$ cat config.mk
export PLATFORM = ihp-sg13g2
export DESIGN_NAME = unified_mem_arbiter_flat
export DESIGN_NICKNAME = d
export VERILOG_FILES = /design/src/rtl/unified_mem_arbiter_pkg.sv /design/src/rtl/unified_mem_arbiter_if.sv /design/src/rtl/unified_mem_arbiter_prio.sv /design/src/rtl/unified_mem_arbiter.sv /design/src/flat_wrapper.sv
export SDC_FILE = /design/constraint.sdc
export NUM_CORES = 1
export LEC_CHECK = 0
export BUFFER_PORTS_ARGS = -buffer_cell sg13g2_buf_2
export CAP_MARGIN = 20
export CORE_AREA = 18 18 214 120
export CTS_CLUSTER_DIAMETER = 200
export DETAILED_ROUTE_END_ITERATION = 10
export DIE_AREA = 0 0 232 138
export PLACE_DENSITY = 0.86
export SETUP_SLACK_MARGIN = 0.5
export SYNTH_ARGS = -nofsm -noshare
export SYNTH_HDL_FRONTEND = slang
export SYNTH_SLANG_ARGS = --single-unit
export TNS_END_PERCENT = 10
$ cat constraint.sdc
create_clock -name clk -period 3.8 [get_ports clk]
set_input_delay 0.38 -clock clk [delete_from_list [all_inputs] [get_ports clk]]
set_output_delay 0.38 -clock clk [all_outputs]
set_load 0.01 [all_outputs]
$ cat src/rtl/unified_mem_arbiter_pkg.sv
// Shared definitions for the unified memory arbiter.
// Contents: owner tag encoding, the data returned for out-of-range reads,
// the default starvation limit and the packed owner-tag record.
package mem_arb_pkg;

    typedef enum logic [1:0] {
        OWN_NONE = 2'd0,
        OWN_H    = 2'd1,
        OWN_D    = 2'd2,
        OWN_I    = 2'd3
    } owner_e;

    localparam logic [31:0] RDATA_OOR        = 32'hDEADBEEF;
    localparam int          STARVE_LIMIT_DEF = 4;

    // Everything the response cycle needs to know about last cycle's grant.
    typedef struct packed {
        owner_e owner;
        logic   oor;
        logic   is_write;
    } tag_t;

endpackage

$ cat src/rtl/unified_mem_arbiter_if.sv
// Requester-side bus of the unified memory arbiter.
// Carries request/grant/response signals of the host (h_*), CPU data (d_*)
// and CPU instruction-fetch (i_*) ports. The master modport is the
// requester view, the slave modport is the arbiter view. I is read-only.
interface unified_mem_arbiter_if #(
    parameter int ADDR_W = 32
);
    logic              h_req;
    logic [ADDR_W-1:0] h_addr;
    logic [3:0]        h_wen;
    logic [31:0]       h_wdata;
    logic              h_gnt;
    logic              h_rvalid;
    logic [31:0]       h_rdata;

    logic              d_req;
    logic [ADDR_W-1:0] d_addr;
    logic [3:0]        d_wen;
    logic [31:0]       d_wdata;
    logic              d_gnt;
    logic              d_rvalid;
    logic [31:0]       d_rdata;

    logic              i_req;
    logic [ADDR_W-1:0] i_addr;
    logic              i_gnt;
    logic              i_rvalid;
    logic [31:0]       i_rdata;

    modport master (
        output h_req, h_addr, h_wen, h_wdata,
        output d_req, d_addr, d_wen, d_wdata,
        output i_req, i_addr,
        input  h_gnt, h_rvalid, h_rdata,
        input  d_gnt, d_rvalid, d_rdata,
        input  i_gnt, i_rvalid, i_rdata
    );

    modport slave (
        input  h_req, h_addr, h_wen, h_wdata,
        input  d_req, d_addr, d_wen, d_wdata,
        input  i_req, i_addr,
        output h_gnt, h_rvalid, h_rdata,
        output d_gnt, d_rvalid, d_rdata,
        output i_gnt, i_rvalid, i_rdata
    );
endinterface

$ cat src/rtl/unified_mem_arbiter_prio.sv
// Combinational fixed-priority picker for the unified memory arbiter.
// Order: H, then I when starved, then D, then I. At most one pick is high.
// Ports: h_req/d_req/i_req requests in, starved flag in, h/d/i_gnt picks out.
module mem_arb_prio (
    input  logic h_req,
    input  logic d_req,
    input  logic i_req,
    input  logic starved,
    output logic h_gnt,
    output logic d_gnt,
    output logic i_gnt
);

    // Priority chain; a starved I only jumps D, never H.
    always_comb begin
        h_gnt = 1'b0;
        d_gnt = 1'b0;
        i_gnt = 1'b0;
        if (h_req) begin
            h_gnt = 1'b1;
        end else if (i_req && starved) begin
            i_gnt = 1'b1;
        end else if (d_req) begin
            d_gnt = 1'b1;
        end else if (i_req) begin
            i_gnt = 1'b1;
        end else begin
            h_gnt = 1'b0;
        end
    end

endmodule

$ cat src/rtl/unified_mem_arbiter.sv
// Unified SRAM arbiter: one single-port, 1-cycle-latency SRAM shared by the
// host/loader (H), CPU data (D) and CPU instruction fetch (I) ports.
// Ports: clk, rst_n (async active-low); bus = requester interface (slave
// view); mem_en/mem_addr/mem_wen/mem_wdata drive the SRAM in the grant cycle;
// mem_rdata returns the SRAM word the cycle after mem_en.
// The granted request goes to the SRAM combinationally; an owner tag steers
// the response to the right port one cycle later.
module unified_mem_arbiter
    import mem_arb_pkg::*;
#(
    parameter int ADDR_W       = 32,
    parameter int MEM_WORDS    = 1024,
    parameter int STARVE_LIMIT = STARVE_LIMIT_DEF
) (
    input  logic                         clk,
    input  logic                         rst_n,
    unified_mem_arbiter_if.slave         bus,
    output logic                         mem_en,
    output logic [$clog2(MEM_WORDS)-1:0] mem_addr,
    output logic [3:0]                   mem_wen,
    output logic [31:0]                  mem_wdata,
    input  logic [31:0]                  mem_rdata
);

    localparam int                MEM_AW     = $clog2(MEM_WORDS);
    localparam logic [ADDR_W-1:0] BYTE_LIMIT = ADDR_W'(4 * MEM_WORDS);
    localparam logic [3:0]        LIMIT_C    = 4'(STARVE_LIMIT);

    logic              h_pick_s, d_pick_s, i_pick_s;
    logic              starved_s;
    logic [3:0]        starve_cnt_r;
    owner_e            sel_own_s;
    logic [ADDR_W-1:0] sel_addr_s;
    logic [3:0]        sel_wen_s;
    logic [31:0]       sel_wdata_s;
    logic              oor_s;
    tag_t              tag_r;
    logic [31:0]       resp_data_s;
    logic [31:0]       h_rdata_r, d_rdata_r, i_rdata_r;

    assign starved_s = (starve_cnt_r == LIMIT_C);

    mem_arb_prio u_prio (
        .h_req   (bus.h_req),
        .d_req   (bus.d_req),
        .i_req   (bus.i_req),
        .starved (starved_s),
        .h_gnt   (h_pick_s),
        .d_gnt   (d_pick_s),
        .i_gnt   (i_pick_s)
    );

    // No grant can escape while reset is asserted.
    assign bus.h_gnt = h_pick_s & rst_n;
    assign bus.d_gnt = d_pick_s & rst_n;
    assign bus.i_gnt = i_pick_s & rst_n;

    // Route the granted requester's command onto the shared SRAM path.
    always_comb begin
        sel_own_s   = OWN_NONE;
        sel_addr_s  = '0;
        sel_wen_s   = 4'b0000;
        sel_wdata_s = 32'h0000_0000;
        if (bus.h_gnt) begin
            sel_own_s   = OWN_H;
            sel_addr_s  = bus.h_addr;
            sel_wen_s   = bus.h_wen;
            sel_wdata_s = bus.h_wdata;
        end else if (bus.d_gnt) begin
            sel_own_s   = OWN_D;
            sel_addr_s  = bus.d_addr;
            sel_wen_s   = bus.d_wen;
            sel_wdata_s = bus.d_wdata;
        end else if (bus.i_gnt) begin
            sel_own_s   = OWN_I;
            sel_addr_s  = bus.i_addr;
        end else begin
            sel_own_s   = OWN_NONE;
        end
    end

    // Out-of-range accesses are granted but never reach the SRAM.
    assign oor_s     = (sel_addr_s >= BYTE_LIMIT);
    assign mem_en    = (sel_own_s != OWN_NONE) && !oor_s;
    assign mem_addr  = sel_addr_s[MEM_AW+1:2];
    assign mem_wen   = mem_en ? sel_wen_s : 4'b0000;
    assign mem_wdata = sel_wdata_s;

    // Capture who owns next cycle's response; an idle cycle leaves no owner.
    always_ff @(posedge clk or negedge rst_n) begin
        if (!rst_n) begin
            tag_r <= '{owner: OWN_NONE, oor: 1'b0, is_write: 1'b0};
        end else begin
            tag_r <= '{owner: sel_own_s, oor: oor_s, is_write: (sel_wen_s != 4'b0000)};
        end
    end

    // Response payload for the current owner.
    always_comb begin
        if (tag_r.is_write) begin
            resp_data_s = 32'h0000_0000;
        end else if (tag_r.oor) begin
            resp_data_s = RDATA_OOR;
        end else begin
            resp_data_s = mem_rdata;
        end
    end

    // Per-port copy of the last response so non-owner rdata holds steady.
    always_ff @(posedge clk or negedge rst_n) begin
        if (!rst_n) begin
            h_rdata_r <= 32'h0000_0000;
            d_rdata_r <= 32'h0000_0000;
            i_rdata_r <= 32'h0000_0000;
        end else begin
            case (tag_r.owner)
                OWN_H:   h_rdata_r <= resp_data_s;
                OWN_D:   d_rdata_r <= resp_data_s;
                OWN_I:   i_rdata_r <= resp_data_s;
                default: h_rdata_r <= h_rdata_r;
            endcase
        end
    end

    assign bus.h_rvalid = (tag_r.owner == OWN_H);
    assign bus.d_rvalid = (tag_r.owner == OWN_D);
    assign bus.i_rvalid = (tag_r.owner == OWN_I);
    assign bus.h_rdata  = bus.h_rvalid ? resp_data_s : h_rdata_r;
    assign bus.d_rdata  = bus.d_rvalid ? resp_data_s : d_rdata_r;
    assign bus.i_rdata  = bus.i_rvalid ? resp_data_s : i_rdata_r;

    // Count D wins while I waits; H wins leave the count alone.
    always_ff @(posedge clk or negedge rst_n) begin
        if (!rst_n) begin
            starve_cnt_r <= 4'd0;
        end else if (bus.i_gnt || !bus.i_req) begin
            starve_cnt_r <= 4'd0;
        end else if (bus.d_gnt && (starve_cnt_r != LIMIT_C)) begin
            starve_cnt_r <= starve_cnt_r + 4'd1;
        end else begin
            starve_cnt_r <= starve_cnt_r;
        end
    end

endmodule

$ cat src/flat_wrapper.sv
// flat-port wrapper written by rule: the top's interface ports become plain ports
module unified_mem_arbiter_flat import mem_arb_pkg::*;
#(
    parameter int ADDR_W       = 32,
    parameter int MEM_WORDS    = 1024,
    parameter int STARVE_LIMIT = STARVE_LIMIT_DEF
)
  (clk, rst_n, mem_en, mem_addr, mem_wen, mem_wdata, mem_rdata, bus_h_req, bus_h_addr, bus_h_wen, bus_h_wdata, bus_d_req, bus_d_addr, bus_d_wen, bus_d_wdata, bus_i_req, bus_i_addr, bus_h_gnt, bus_h_rvalid, bus_h_rdata, bus_d_gnt, bus_d_rvalid, bus_d_rdata, bus_i_gnt, bus_i_rvalid, bus_i_rdata);
  unified_mem_arbiter_if #(.ADDR_W(ADDR_W)) bus_i ();
  input  logic clk;
  input  logic rst_n;
  output logic mem_en;
  output logic [$clog2(MEM_WORDS)-1:0] mem_addr;
  output logic [3:0] mem_wen;
  output logic [31:0] mem_wdata;
  input  logic [31:0] mem_rdata;
  input wire logic [$bits(bus_i.h_req)-1:0] bus_h_req;
  input wire logic [$bits(bus_i.h_addr)-1:0] bus_h_addr;
  input wire logic [$bits(bus_i.h_wen)-1:0] bus_h_wen;
  input wire logic [$bits(bus_i.h_wdata)-1:0] bus_h_wdata;
  input wire logic [$bits(bus_i.d_req)-1:0] bus_d_req;
  input wire logic [$bits(bus_i.d_addr)-1:0] bus_d_addr;
  input wire logic [$bits(bus_i.d_wen)-1:0] bus_d_wen;
  input wire logic [$bits(bus_i.d_wdata)-1:0] bus_d_wdata;
  input wire logic [$bits(bus_i.i_req)-1:0] bus_i_req;
  input wire logic [$bits(bus_i.i_addr)-1:0] bus_i_addr;
  output wire logic [$bits(bus_i.h_gnt)-1:0] bus_h_gnt;
  output wire logic [$bits(bus_i.h_rvalid)-1:0] bus_h_rvalid;
  output wire logic [$bits(bus_i.h_rdata)-1:0] bus_h_rdata;
  output wire logic [$bits(bus_i.d_gnt)-1:0] bus_d_gnt;
  output wire logic [$bits(bus_i.d_rvalid)-1:0] bus_d_rvalid;
  output wire logic [$bits(bus_i.d_rdata)-1:0] bus_d_rdata;
  output wire logic [$bits(bus_i.i_gnt)-1:0] bus_i_gnt;
  output wire logic [$bits(bus_i.i_rvalid)-1:0] bus_i_rvalid;
  output wire logic [$bits(bus_i.i_rdata)-1:0] bus_i_rdata;
  assign bus_i.h_req = bus_h_req;
  assign bus_i.h_addr = bus_h_addr;
  assign bus_i.h_wen = bus_h_wen;
  assign bus_i.h_wdata = bus_h_wdata;
  assign bus_i.d_req = bus_d_req;
  assign bus_i.d_addr = bus_d_addr;
  assign bus_i.d_wen = bus_d_wen;
  assign bus_i.d_wdata = bus_d_wdata;
  assign bus_i.i_req = bus_i_req;
  assign bus_i.i_addr = bus_i_addr;
  assign bus_h_gnt = bus_i.h_gnt;
  assign bus_h_rvalid = bus_i.h_rvalid;
  assign bus_h_rdata = bus_i.h_rdata;
  assign bus_d_gnt = bus_i.d_gnt;
  assign bus_d_rvalid = bus_i.d_rvalid;
  assign bus_d_rdata = bus_i.d_rdata;
  assign bus_i_gnt = bus_i.i_gnt;
  assign bus_i_rvalid = bus_i.i_rvalid;
  assign bus_i_rdata = bus_i.i_rdata;
  unified_mem_arbiter #(.ADDR_W(ADDR_W), .MEM_WORDS(MEM_WORDS), .STARVE_LIMIT(STARVE_LIMIT)) u_core (.clk(clk), .rst_n(rst_n), .bus(bus_i), .mem_en(mem_en), .mem_addr(mem_addr), .mem_wen(mem_wen), .mem_wdata(mem_wdata), .mem_rdata(mem_rdata));
endmodule
==> results.yml, run 1 <==
run_status:
  status: "complete, but fails checks"
  failed_checks: "max-fanout violations"
logic_synthesis:
  synth_xor_area_share_pct: 0
  synth_fp_nets: 792
  yosys.area_share.simple_pct: 17.7
  synth_compound_area_share_pct: 19.2
  seq_area_frac_synth_pct: 56.2
  synthDistinctLibCells: 23
  ys_ff_latch: 104
  syn_avg_cell_area_um2: 15.5
  synth_warnings: 1
  syn_area_mm2: 0.00907
  synth_comb_area_leader: "compound AO/OA/AOI/OAI gates"
  synth_mux_area_share_pct: 0
  synthesis.instances: 587
global_routing:
  grt_max_degree: 17
  grt_overflow: 0
  antenna_found_initial: 0
  grt_pass1_vias: 5801
  grt_pass1_wl_um: 44900
  grt_use_total_pct: 12.6
setup_path:
  endpoint_kind: "output port"
  cpMostUsedCell: "buf_1"
  cpPeakStageDelay_ns: 0.38
  path_cells: "or2_1, or3_1, nand3_1, buf_1, buf_1, buf_1, o21ai_1, buf_2"
  crit_fanout: 8
  worstSetupPathType: "flop to output port"
  setup.worst_path.start: "u_core.starve_cnt_r[0]"
  worstPathRequired_ns: 3.42
  r2r_slack_ns: 2.38
  cp.arrival_ns: 1.96
  start_kind: "flop"
  reg2reg_from: "u_core.starve_cnt_r[0]"
  crit_slowest_cell: "nand3_1"
timing:
  maxSlewViolCount: 0
  slew_headroom_pct: 76.1
  skew_ns: 0.00540
  fin_ws_ns: 1.46
  tightest_slew_ns: 0.599
  max_freq_mhz: 426
  fin_setup_tns_ns: 0
  fanout_violations: 1
  rsz0062_at_grt: "false"
  fin_crit_ns: 2.34
  timing.final.hold_violations: 0
  setup_viol_count_final: 0
  fin_crit_sh_pct: 61.7
die:
  die_area_mm2: 0.0320
  ioPinCount: 354
  core_area_mm2: 0.0192
  std_cell_rows: 26
  nWellTaps: 0
  die_y_um: 138
  initial_utilization_pct: 47.3
  die_x_um: 232
clocking:
  cts.repair.resized: 0
  hold_buffers: 0
  cts_made_buffers: 17
  clkTransAtPathRegs_ns: 0.03
  htree_levels: 4
  clock-root-buffer: "buf_8"
  post_cts.repair.setup_buffers: 0
  numClockSinks: 104
  worstSkewPairLatency_ns: 0.29
  clock_path_buffers: 2
  cts_tree: "built"
power:
  irDropWorstVdd_v: 0.00777
  p_switching_uw: 714
  power_frac_comb_pct: 18.1
  p_per_area_mw_per_mm2: 255
  power_frac_clock_pct: 28.3
  p_leak_nw: 482
  sw_frac_of_total_pct: 21.3
  internal_power_mw: 2.64
  pwr-share-seq_pct: 53.6
placement:
  gp_congestion: 0.639
  hpwlAfterDp_um: 27300
  place_ws_ns: 1.40
  io_buffers: 347
hold_path:
  hold_path_class: "flop to flop"
  hp-start: "u_core.i_rdata_r[31]"
finish:
  drive_gt1_share_pct: 37.1
  layout_commonest_cell: "buf_2"
  num-fill-cells: 925
  diodes: 0
  layout_common_cells: "buf_2, o21ai_1, nand2_1"
  area.sequential_mm2: 0.00509
  nNetsFinal: 1183
  area_growth_pct: 45.0
  multi_input_area_mm2: 0.00335
routing:
  wirelength_um: 31600
  drt_pass1_iterations: 5
  remaining_drc_errors: 0
  dr.first_iter.drc_count: 321
  ant_nets: 0
  routedWlPerCell_um: 32.1
  routed_via_density: 5.71
  vias: 5622
job:
  max_cap_violations: 0
[critical path, delay by kind of cell, from the launching register on]
kind	cells	cell delay, ns
flip-flops	1	0.25
AND/OR/NAND/NOR	3	0.64
buffers and inverters	4	0.66
AO/OA/AOI/OAI	1	0.12
[path summary, 6_finish.rpt]
path / end / cells past startpoint
min in group asynchronous: u_core.h_rdata_r[25] / 2
min: u_core.i_rdata_r[31] / 2
max reg2reg: u_core.tag_r[0] / 5
max: mem_wdata[24] / 8
max in group asynchronous: u_core.d_rdata_r[4] / 9
min reg2reg: u_core.i_rdata_r[31] / 2
[layout make-up]
cell class	instances	area share (%)
sequential	104	38.7
timing repair buffer	415	27.7
multi-input combinational	391	25.5
clock buffer	17	5.70
inverter	49	2.07
clock inverter	8	0.331
[cell usage after synthesis]
cell / count / area, µm²
a21o_1: 2 / 25.4
o21ai_1: 170 / 1540
buf_8: 2 / 47.2
nor2_1: 9 / 65.3
a221oi_1: 1 / 14.5
inv_1: 48 / 261
a22oi_1: 14 / 152
nor4_1: 17 / 185
nor2b_1: 1 / 9.07
nand4_1: 2 / 21.8
buf_1: 40 / 290
buf_4: 1 / 14.5
and2_1: 7 / 63.5
or3_1: 1 / 12.7
nand2b_1: 8 / 72.6
a21oi_1: 1 / 9.07
inv_4: 1 / 10.9
dfrbpq_1: 104 / 5090
nor3_1: 3 / 27.2
or2_1: 2 / 18.1
nand3_1: 7 / 63.5
nand2_1: 144 / 1050
and3_1: 2 / 25.4
[power groups by stage]
stage,sequential (mW),combinational (mW),clock [mW]
floorplan,1.80,0.244,0
global placement,1.80,0.590,0
detailed placement,1.81,0.600,0
CTS,1.80,0.608,0.965
global route,1.81,0.666,1.00
finish,1.80,0.608,0.950
[routing by layer]
| metal | up-vias | track usage, % | routed length (µm) |
|---|---|---|---|
| Metal1 | 2825 | - | - |
| Metal2 | 2620 | 26.7 | 14300 |
| Metal3 | 175 | 23.8 | 16200 |
| Metal4 | 2 | 0.137 | 1140 |
| Metal5 | - | 0 | 6 |
[metrics by stage]
stage               util (%)  std cells  area [µm²]  total power [mW]  hold slack (ns)
floorplan                  -        587        9070              2.04            0.313
global placement        64.4        959       12400              2.39            0.279
detailed placement      64.4        959       12400              2.41            0.283
CTS                     68.5        984       13200              3.37            0.292
global route            68.5        984       13200              3.48            0.309
finish                  68.5        984       13200              3.36            0.289
[sequential cells by signal (all words and copies together), names as in the netlist]
signal and cells:
u_core.d_rdata_r 32, u_core.h_rdata_r 32, u_core.i_rdata_r 32, u_core.starve_cnt_r 4, u_core.tag_r 4
[cell families (layout without fill, tap and decap cells)]
family                 after synthesis  count (layout)
flip-flops                         104             104
AO/OA/AOI/OAI                      188             188
buffers and inverters               92             489
AND/OR/NAND/NOR                    203             203
No activity file was read; power rests on OpenSTA's default activity.
==> inputs of run 2 (changes only) <==
Settings changed: ABC_AREA set to 1, CORE_AREA 18 18 214 120 to 18 18 223 124, DIE_AREA 0 0 232 138 to 0 0 241 142, PLACE_DENSITY 0.86 to 0.82.
Clock period 3.8 ns to 2.22 ns, I/O delays scaled along.
==> run 2 against run 1 <==
Compared with the run above:
- core utilization shrank 3.8 points
- register-to-register slack lost 1.3 ns
- sequential cell count is the same
- sequential share of layout area shrank 0.98 points
- critical path depth shrank 1
- the run still ends with max-fanout violations unresolved
- synthesized cell count shrank 5.3%
- die area grew 6.9%
- design area grew 2.6%
- power grew 78%
- final cell count shrank 2.5%
- worst hold slack lost 0.14 ns
==> results.yml, run 2 <==
run_status:
  status: "complete, but fails checks"
  failed_checks: "max-fanout violations"
placement:
  place_ws_ns: 0.587
  io_buffers: 347
  gp_congestion: 0.731
  hpwlAfterDp_um: 25000
clocking:
  clock_path_buffers: 2
  cts_tree: "built"
  cts_made_buffers: 17
  clkTransAtPathRegs_ns: 0.03
  numClockSinks: 104
  clock-root-buffer: "buf_8"
  hold_buffers: 0
  worstSkewPairLatency_ns: 0.30
  htree_levels: 4
logic_synthesis:
  synthDistinctLibCells: 22
  synth_fp_nets: 761
  seq_area_frac_synth_pct: 54.4
  yosys-top-cells-count: "dfrbpq_1, nand2_1, mux2_1, inv_1, nor2_1"
  yosys.area.top_type_share_pct: 54.4
  synthesis.instances: 556
  yosysMostFrequentCell: "dfrbpq_1"
  syn_area_mm2: 0.00936
  synth_warnings: 1
  ys.flop_type: "dfrbpq_1"
  synth_top_area_cell: "dfrbpq_1"
  ys_ff_latch: 104
  ys_top_cells_by_area: "dfrbpq_1, mux2_1, nand2_1"
  syn_avg_cell_area_um2: 16.8
setup_path:
  reg2reg_from: "u_core.tag_r[2]"
  cp.arrival_ns: 1.46
  crit_fanout: 8
  start_kind: "flop"
  setup.worst_path.start: "u_core.tag_r[2]"
  worstPathRequired_ns: 2.00
  worstSetupPathType: "flop to output port"
  endpoint_kind: "output port"
routing:
  vias: 5305
  routedWlPerCell_um: 30.5
  routed_via_density: 5.53
  wirelength_um: 29200
  remaining_drc_errors: 0
  drt_pass1_iterations: 4
  dr.first_iter.drc_count: 352
  ant_nets: 0
timing:
  timing.final.hold_violations: 0
  fanout_violations: 1
  max_freq_mhz: 596
  fin_crit_sh_pct: 75.6
  fin_crit_ns: 1.68
  rsz0062_at_grt: "true"
  maxSlewViolCount: 0
  setup_viol_count_final: 0
  fin_setup_tns_ns: 0
  slew_headroom_pct: 90.8
  fin_ws_ns: 0.542
  skew_ns: 0.00425
  tightest_slew_ns: 0.231
power:
  p_leak_nw: 568
  total_power_mw: 5.96
  irDropWorstVdd_v: 0.00431
  p_per_area_mw_per_mm2: 442
die:
  initial_utilization_pct: 44.9
  std_cell_rows: 27
  nWellTaps: 0
  core_area_mm2: 0.0209
  ioPinCount: 354
  die_x_um: 241
  die_area_mm2: 0.0342
  die_y_um: 142
finish:
  area_growth_pct: 44.1
  diodes: 0
  nNetsFinal: 1158
  utilization_pct: 64.7
  drive_gt1_share_pct: 39.7
  num-fill-cells: 1023
  layout_commonest_cell: "buf_2"
  biggestRegsByFlops: "u_core.d_rdata_r: 32 flops, u_core.h_rdata_r: 32 flops, u_core.i_rdata_r: 32 flops"
  layout_common_cells: "buf_2, dfrbpq_1, nand2_1"
global_routing:
  grt_pass1_vias: 5295
  grt_use_total_pct: 11.0
  grt_overflow: 0
  antenna_found_initial: 0
  grt_max_degree: 17
  grt_pass1_wl_um: 41600
hold_path:
  hold_path_class: "input port to asynchronous set/reset pin"
job:
  max_cap_violations: 0
-- run 2: metrics by stage --
stage               instances  instance area [µm²]  hold WS, ns
floorplan                 556                 9360        0.271
global placement          928                12600        0.282
detailed placement        928                12600        0.290
CTS                       955                13400        0.140
global route              959                13500        0.137
finish                    959                13500        0.145
-- run 2: metal layers --
metal	global-route usage, %	vias to the layer above	share of wire [%]	wire length [µm]
Metal5	0	-	0.044	13
Metal4	0.305	3	3.5	1020
Metal2	28.7	2474	55	16000
Metal3	16.5	149	42	12200
Metal1	-	2679	-	-
-- run 2: repair_timing --
item / in CTS / in global routing
setup endpoints to repair: 12 / 75
resized for setup: 0 / 6
setup buffers: 2 / 4
-- run 2: cell type report --
class                      count  area (µm²)  area share, %
sequential                   104        5090           37.8
timing repair buffer         407        3620           26.8
multi-input combinational    354        3610           26.8
clock buffer                  17         749           5.55
inverter                      69         377           2.80
clock inverter                 8        43.5          0.323
-- run 2: logic make-up (layout without fill, tap and decap cells) --
kind of cell,after synthesis,count (layout),synth area share (%)
multiplexers,72,72,14.0
flip-flops,104,104,54.4
AO/OA/AOI/OAI,92,92,9.05
AND/OR/NAND/NOR,190,190,15.6
buffers and inverters,98,501,7.00
-- run 2: worst paths after layout --
| path | end | slack (ns) | depth (start not counted) |
|---|---|---|---|
| setup / recovery | bus_d_rdata[30] | 0.54 | 7 |
| hold / removal | u_core.h_rdata_r[30] | 0.15 | 1 |
| setup reg to reg | u_core.d_rdata_r[31] | 1.04 | 6 |
| hold reg to reg | u_core.starve_cnt_r[3] | 0.30 | 2 |
| max in group asynchronous | u_core.starve_cnt_r[0] | 1.14 | 5 |
| min in group clk | u_core.i_rdata_r[4] | 0.15 | 3 |
-- run 2: critical path: stages (launching register included) --
cell,delay [ns]
dfrbpq_1,0.17
inv_1,0.05
nand2_1,0.05
inv_1,0.14
buf_2,0.19
buf_1,0.23
mux2_1,0.22
buf_2,0.11
-- run 2: report_power, final --
part	switching, mW	internal, mW
Clock	0.535	1.09
Combinational	0.598	0.565
Sequential	0.0758	3.10
Total	1.21	4.75
==> inputs of run 3 (changes only) <==
Settings changed: ABC_AREA 1 to 0, CORE_AREA 18 18 223 124 to 18 18 220 123, DIE_AREA 0 0 241 142 to 0 0 238 141.
Clock period 2.22 ns to 1.7 ns, I/O delays scaled along.
==> run 3 against run 2 <==
Compared with the run above:
- clock skew up 0.0029 ns
- via count grew 11%
- critical path depth grew 1
- combinational power increased by 26%
- highest routed layer unchanged
- the flow still finishes with violations (max-fanout violations)
- sequential cell count did not move
- critical path type unchanged
- wire length up 12%
- design area rose by 2.8%
- sequential share of layout area down 0.95 points
==> results.yml, run 3 (synthesis gave the netlist of run 1 again) <==
run_status:
  status: "complete, but fails checks"
  failed_checks: "max-fanout violations"
clocking:
  worstSkewPairLatency_ns: 0.30
  numClockSinks: 104
  cts_tree: "built"
  clock-root-buffer: "buf_8"
  htree_levels: 4
  clkTransAtPathRegs_ns: 0.03
  hold_buffers: 0
  clock_path_buffers: 2
  cts_made_buffers: 17
finish:
  stdcell_count: 1031
  fin_area_mm2: 0.0139
  num-fill-cells: 1029
  biggestRegsByFlops: "u_core.d_rdata_r: 32 flops, u_core.h_rdata_r: 32 flops, u_core.i_rdata_r: 32 flops"
  drive_gt1_share_pct: 38.7
  diodes: 0
  layout_common_cells: "buf_2, o21ai_1, nand2_1"
  nNetsFinal: 1230
  layout_commonest_cell: "buf_2"
  area_growth_pct: 52.9
setup_path:
  r2r_slack_ns: 0.28
  path_cells: "or2_1, or3_1, nand3_1, buf_1, buf_1, buf_1, o21ai_1, buf_2"
  cpPeakStageDelay_ns: 0.23
  worstSetupPathType: "flop to output port"
  crit_slowest_cell: "nand3_1"
  endpoint_kind: "output port"
  start_kind: "flop"
  cp.arrival_ns: 1.46
  cpMostUsedCell: "buf_1"
  crit_fanout: 3
  worstPathRequired_ns: 1.53
timing:
  slew_headroom_pct: 89.0
  maxSlewViolCount: 0
  skew_ns: 0.00719
  fin_setup_tns_ns: 0
  setup_viol_count_final: 0
  max_freq_mhz: 614
  fin_ws_ns: 0.0705
  timing.final.hold_violations: 0
  fin_crit_ns: 1.63
  tightest_slew_ns: 0.275
  fanout_violations: 1
  rsz0062_at_grt: "true"
  fin_crit_sh_pct: 95.9
die:
  core_area_mm2: 0.0206
  ioPinCount: 354
  initial_utilization_pct: 44.1
  die_x_um: 238
  std_cell_rows: 27
  nWellTaps: 0
  die_area_mm2: 0.0336
  die_y_um: 141
global_routing:
  antenna_found_initial: 0
  grt_pass1_vias: 6079
  grt_max_degree: 17
  grt_pass1_wl_um: 46500
  grt_overflow: 0
  grt_use_total_pct: 12.3
placement:
  place_ws_ns: 0.158
  placed_area_mm2: 0.0125
  dp.cells: 970
  gp_congestion: 0.594
  hpwlAfterDp_um: 26800
  io_buffers: 347
routing:
  wirelength_um: 32700
  dr.first_iter.drc_count: 366
  remaining_drc_errors: 0
  vias: 5911
  routed_via_density: 5.73
  ant_nets: 0
  drt_pass1_iterations: 5
  routedWlPerCell_um: 31.7
power:
  p_per_area_mw_per_mm2: 550
  irDropWorstVdd_v: 0.0112
  p_leak_nw: 530
job:
  max_cap_violations: 0
hold_path:
  hold_path_class: "input port to flop"
[run 3: cell count changes in the layout (fill, tap and decap cells not counted), moves of 16 or more]
cell / previous run / this run
o21ai_1: 34 / 170
nand2_1: 92 / 143
nor2_1: 63 / 9
mux2_1: 72 / 0
nor4_1: 1 / 17
buf_1: 52 / 89
a21oi_1: 53 / 1
inv_1: 76 / 55
[run 3: report_power, final]
part / switching [mW] / internal, mW / total [mW]
clock: 0.720 / 1.42 / 2.14
combinational: 0.850 / 0.613 / 1.46
sequential: 0.0816 / 3.94 / 4.02
total: 1.65 / 5.97 / 7.62
[run 3: final timing paths]
kind / startpoint / endpoint / cells after the start
setup / recovery: u_core.starve_cnt_r[1] / mem_addr[8] / 8
hold / removal: bus_i_req / u_core.tag_r[3] / 3
setup reg to reg: u_core.tag_r[1] / u_core.h_rdata_r[28] / 13
hold reg to reg: u_core.d_rdata_r[9] / u_core.d_rdata_r[9] / 2
max in group asynchronous: rst_n / u_core.i_rdata_r[26] / 5
min in group asynchronous: rst_n / u_core.i_rdata_r[15] / 2
[run 3: worst max-delay path: cells and delay by family (launching register included)]
kind | cells | cell delay (ns)
flip-flops | 1 | 0.19
buffers and inverters | 4 | 0.41
AND/OR/NAND/NOR | 3 | 0.41
AO/OA/AOI/OAI | 1 | 0.15
[run 3: per-stage QoR]
step | hold WS (ns) | power (mW) | utilization (%)
after CTS | 0.0884 | 7.61 | 66.1
final | 0.111 | 7.62 | 67.4
after global placement | 0.278 | 5.38 | 60.8
after detailed placement | 0.284 | 5.42 | 60.8
after global routing | 0.104 | 7.90 | 67.4
after floorplan | 0.267 | 4.57 | -
[run 3: area by class of cell]
| cell class | instances | area [µm²] | share of cell area [%] |
|---|---|---|---|
| Multi-Input combinational cell | 391 | 3360 | 24.2 |
| Sequential cell | 104 | 5100 | 36.8 |
| Clock buffer | 17 | 749 | 5.40 |
| Clock inverter | 8 | 43.5 | 0.314 |
| Timing Repair Buffer | 462 | 4340 | 31.3 |
| Inverter | 49 | 274 | 1.98 |
[run 3: per-layer routing]
layer	track usage [%]	wire length (µm)	up-vias
Metal1	-	-	2918
Metal3	20.4	14500	154
Metal2	30.2	17000	2837
Metal5	0	10	-
Metal4	0.0268	1120	2
[run 3: repair_timing]
| item | in CTS | in global routing |
|---|---|---|
| setup buffers | 27 | 9 |
| gates resized for setup | 18 | 21 |
| pin swaps | 7 | 11 |
| setup endpoints to repair | 161 | 161 |
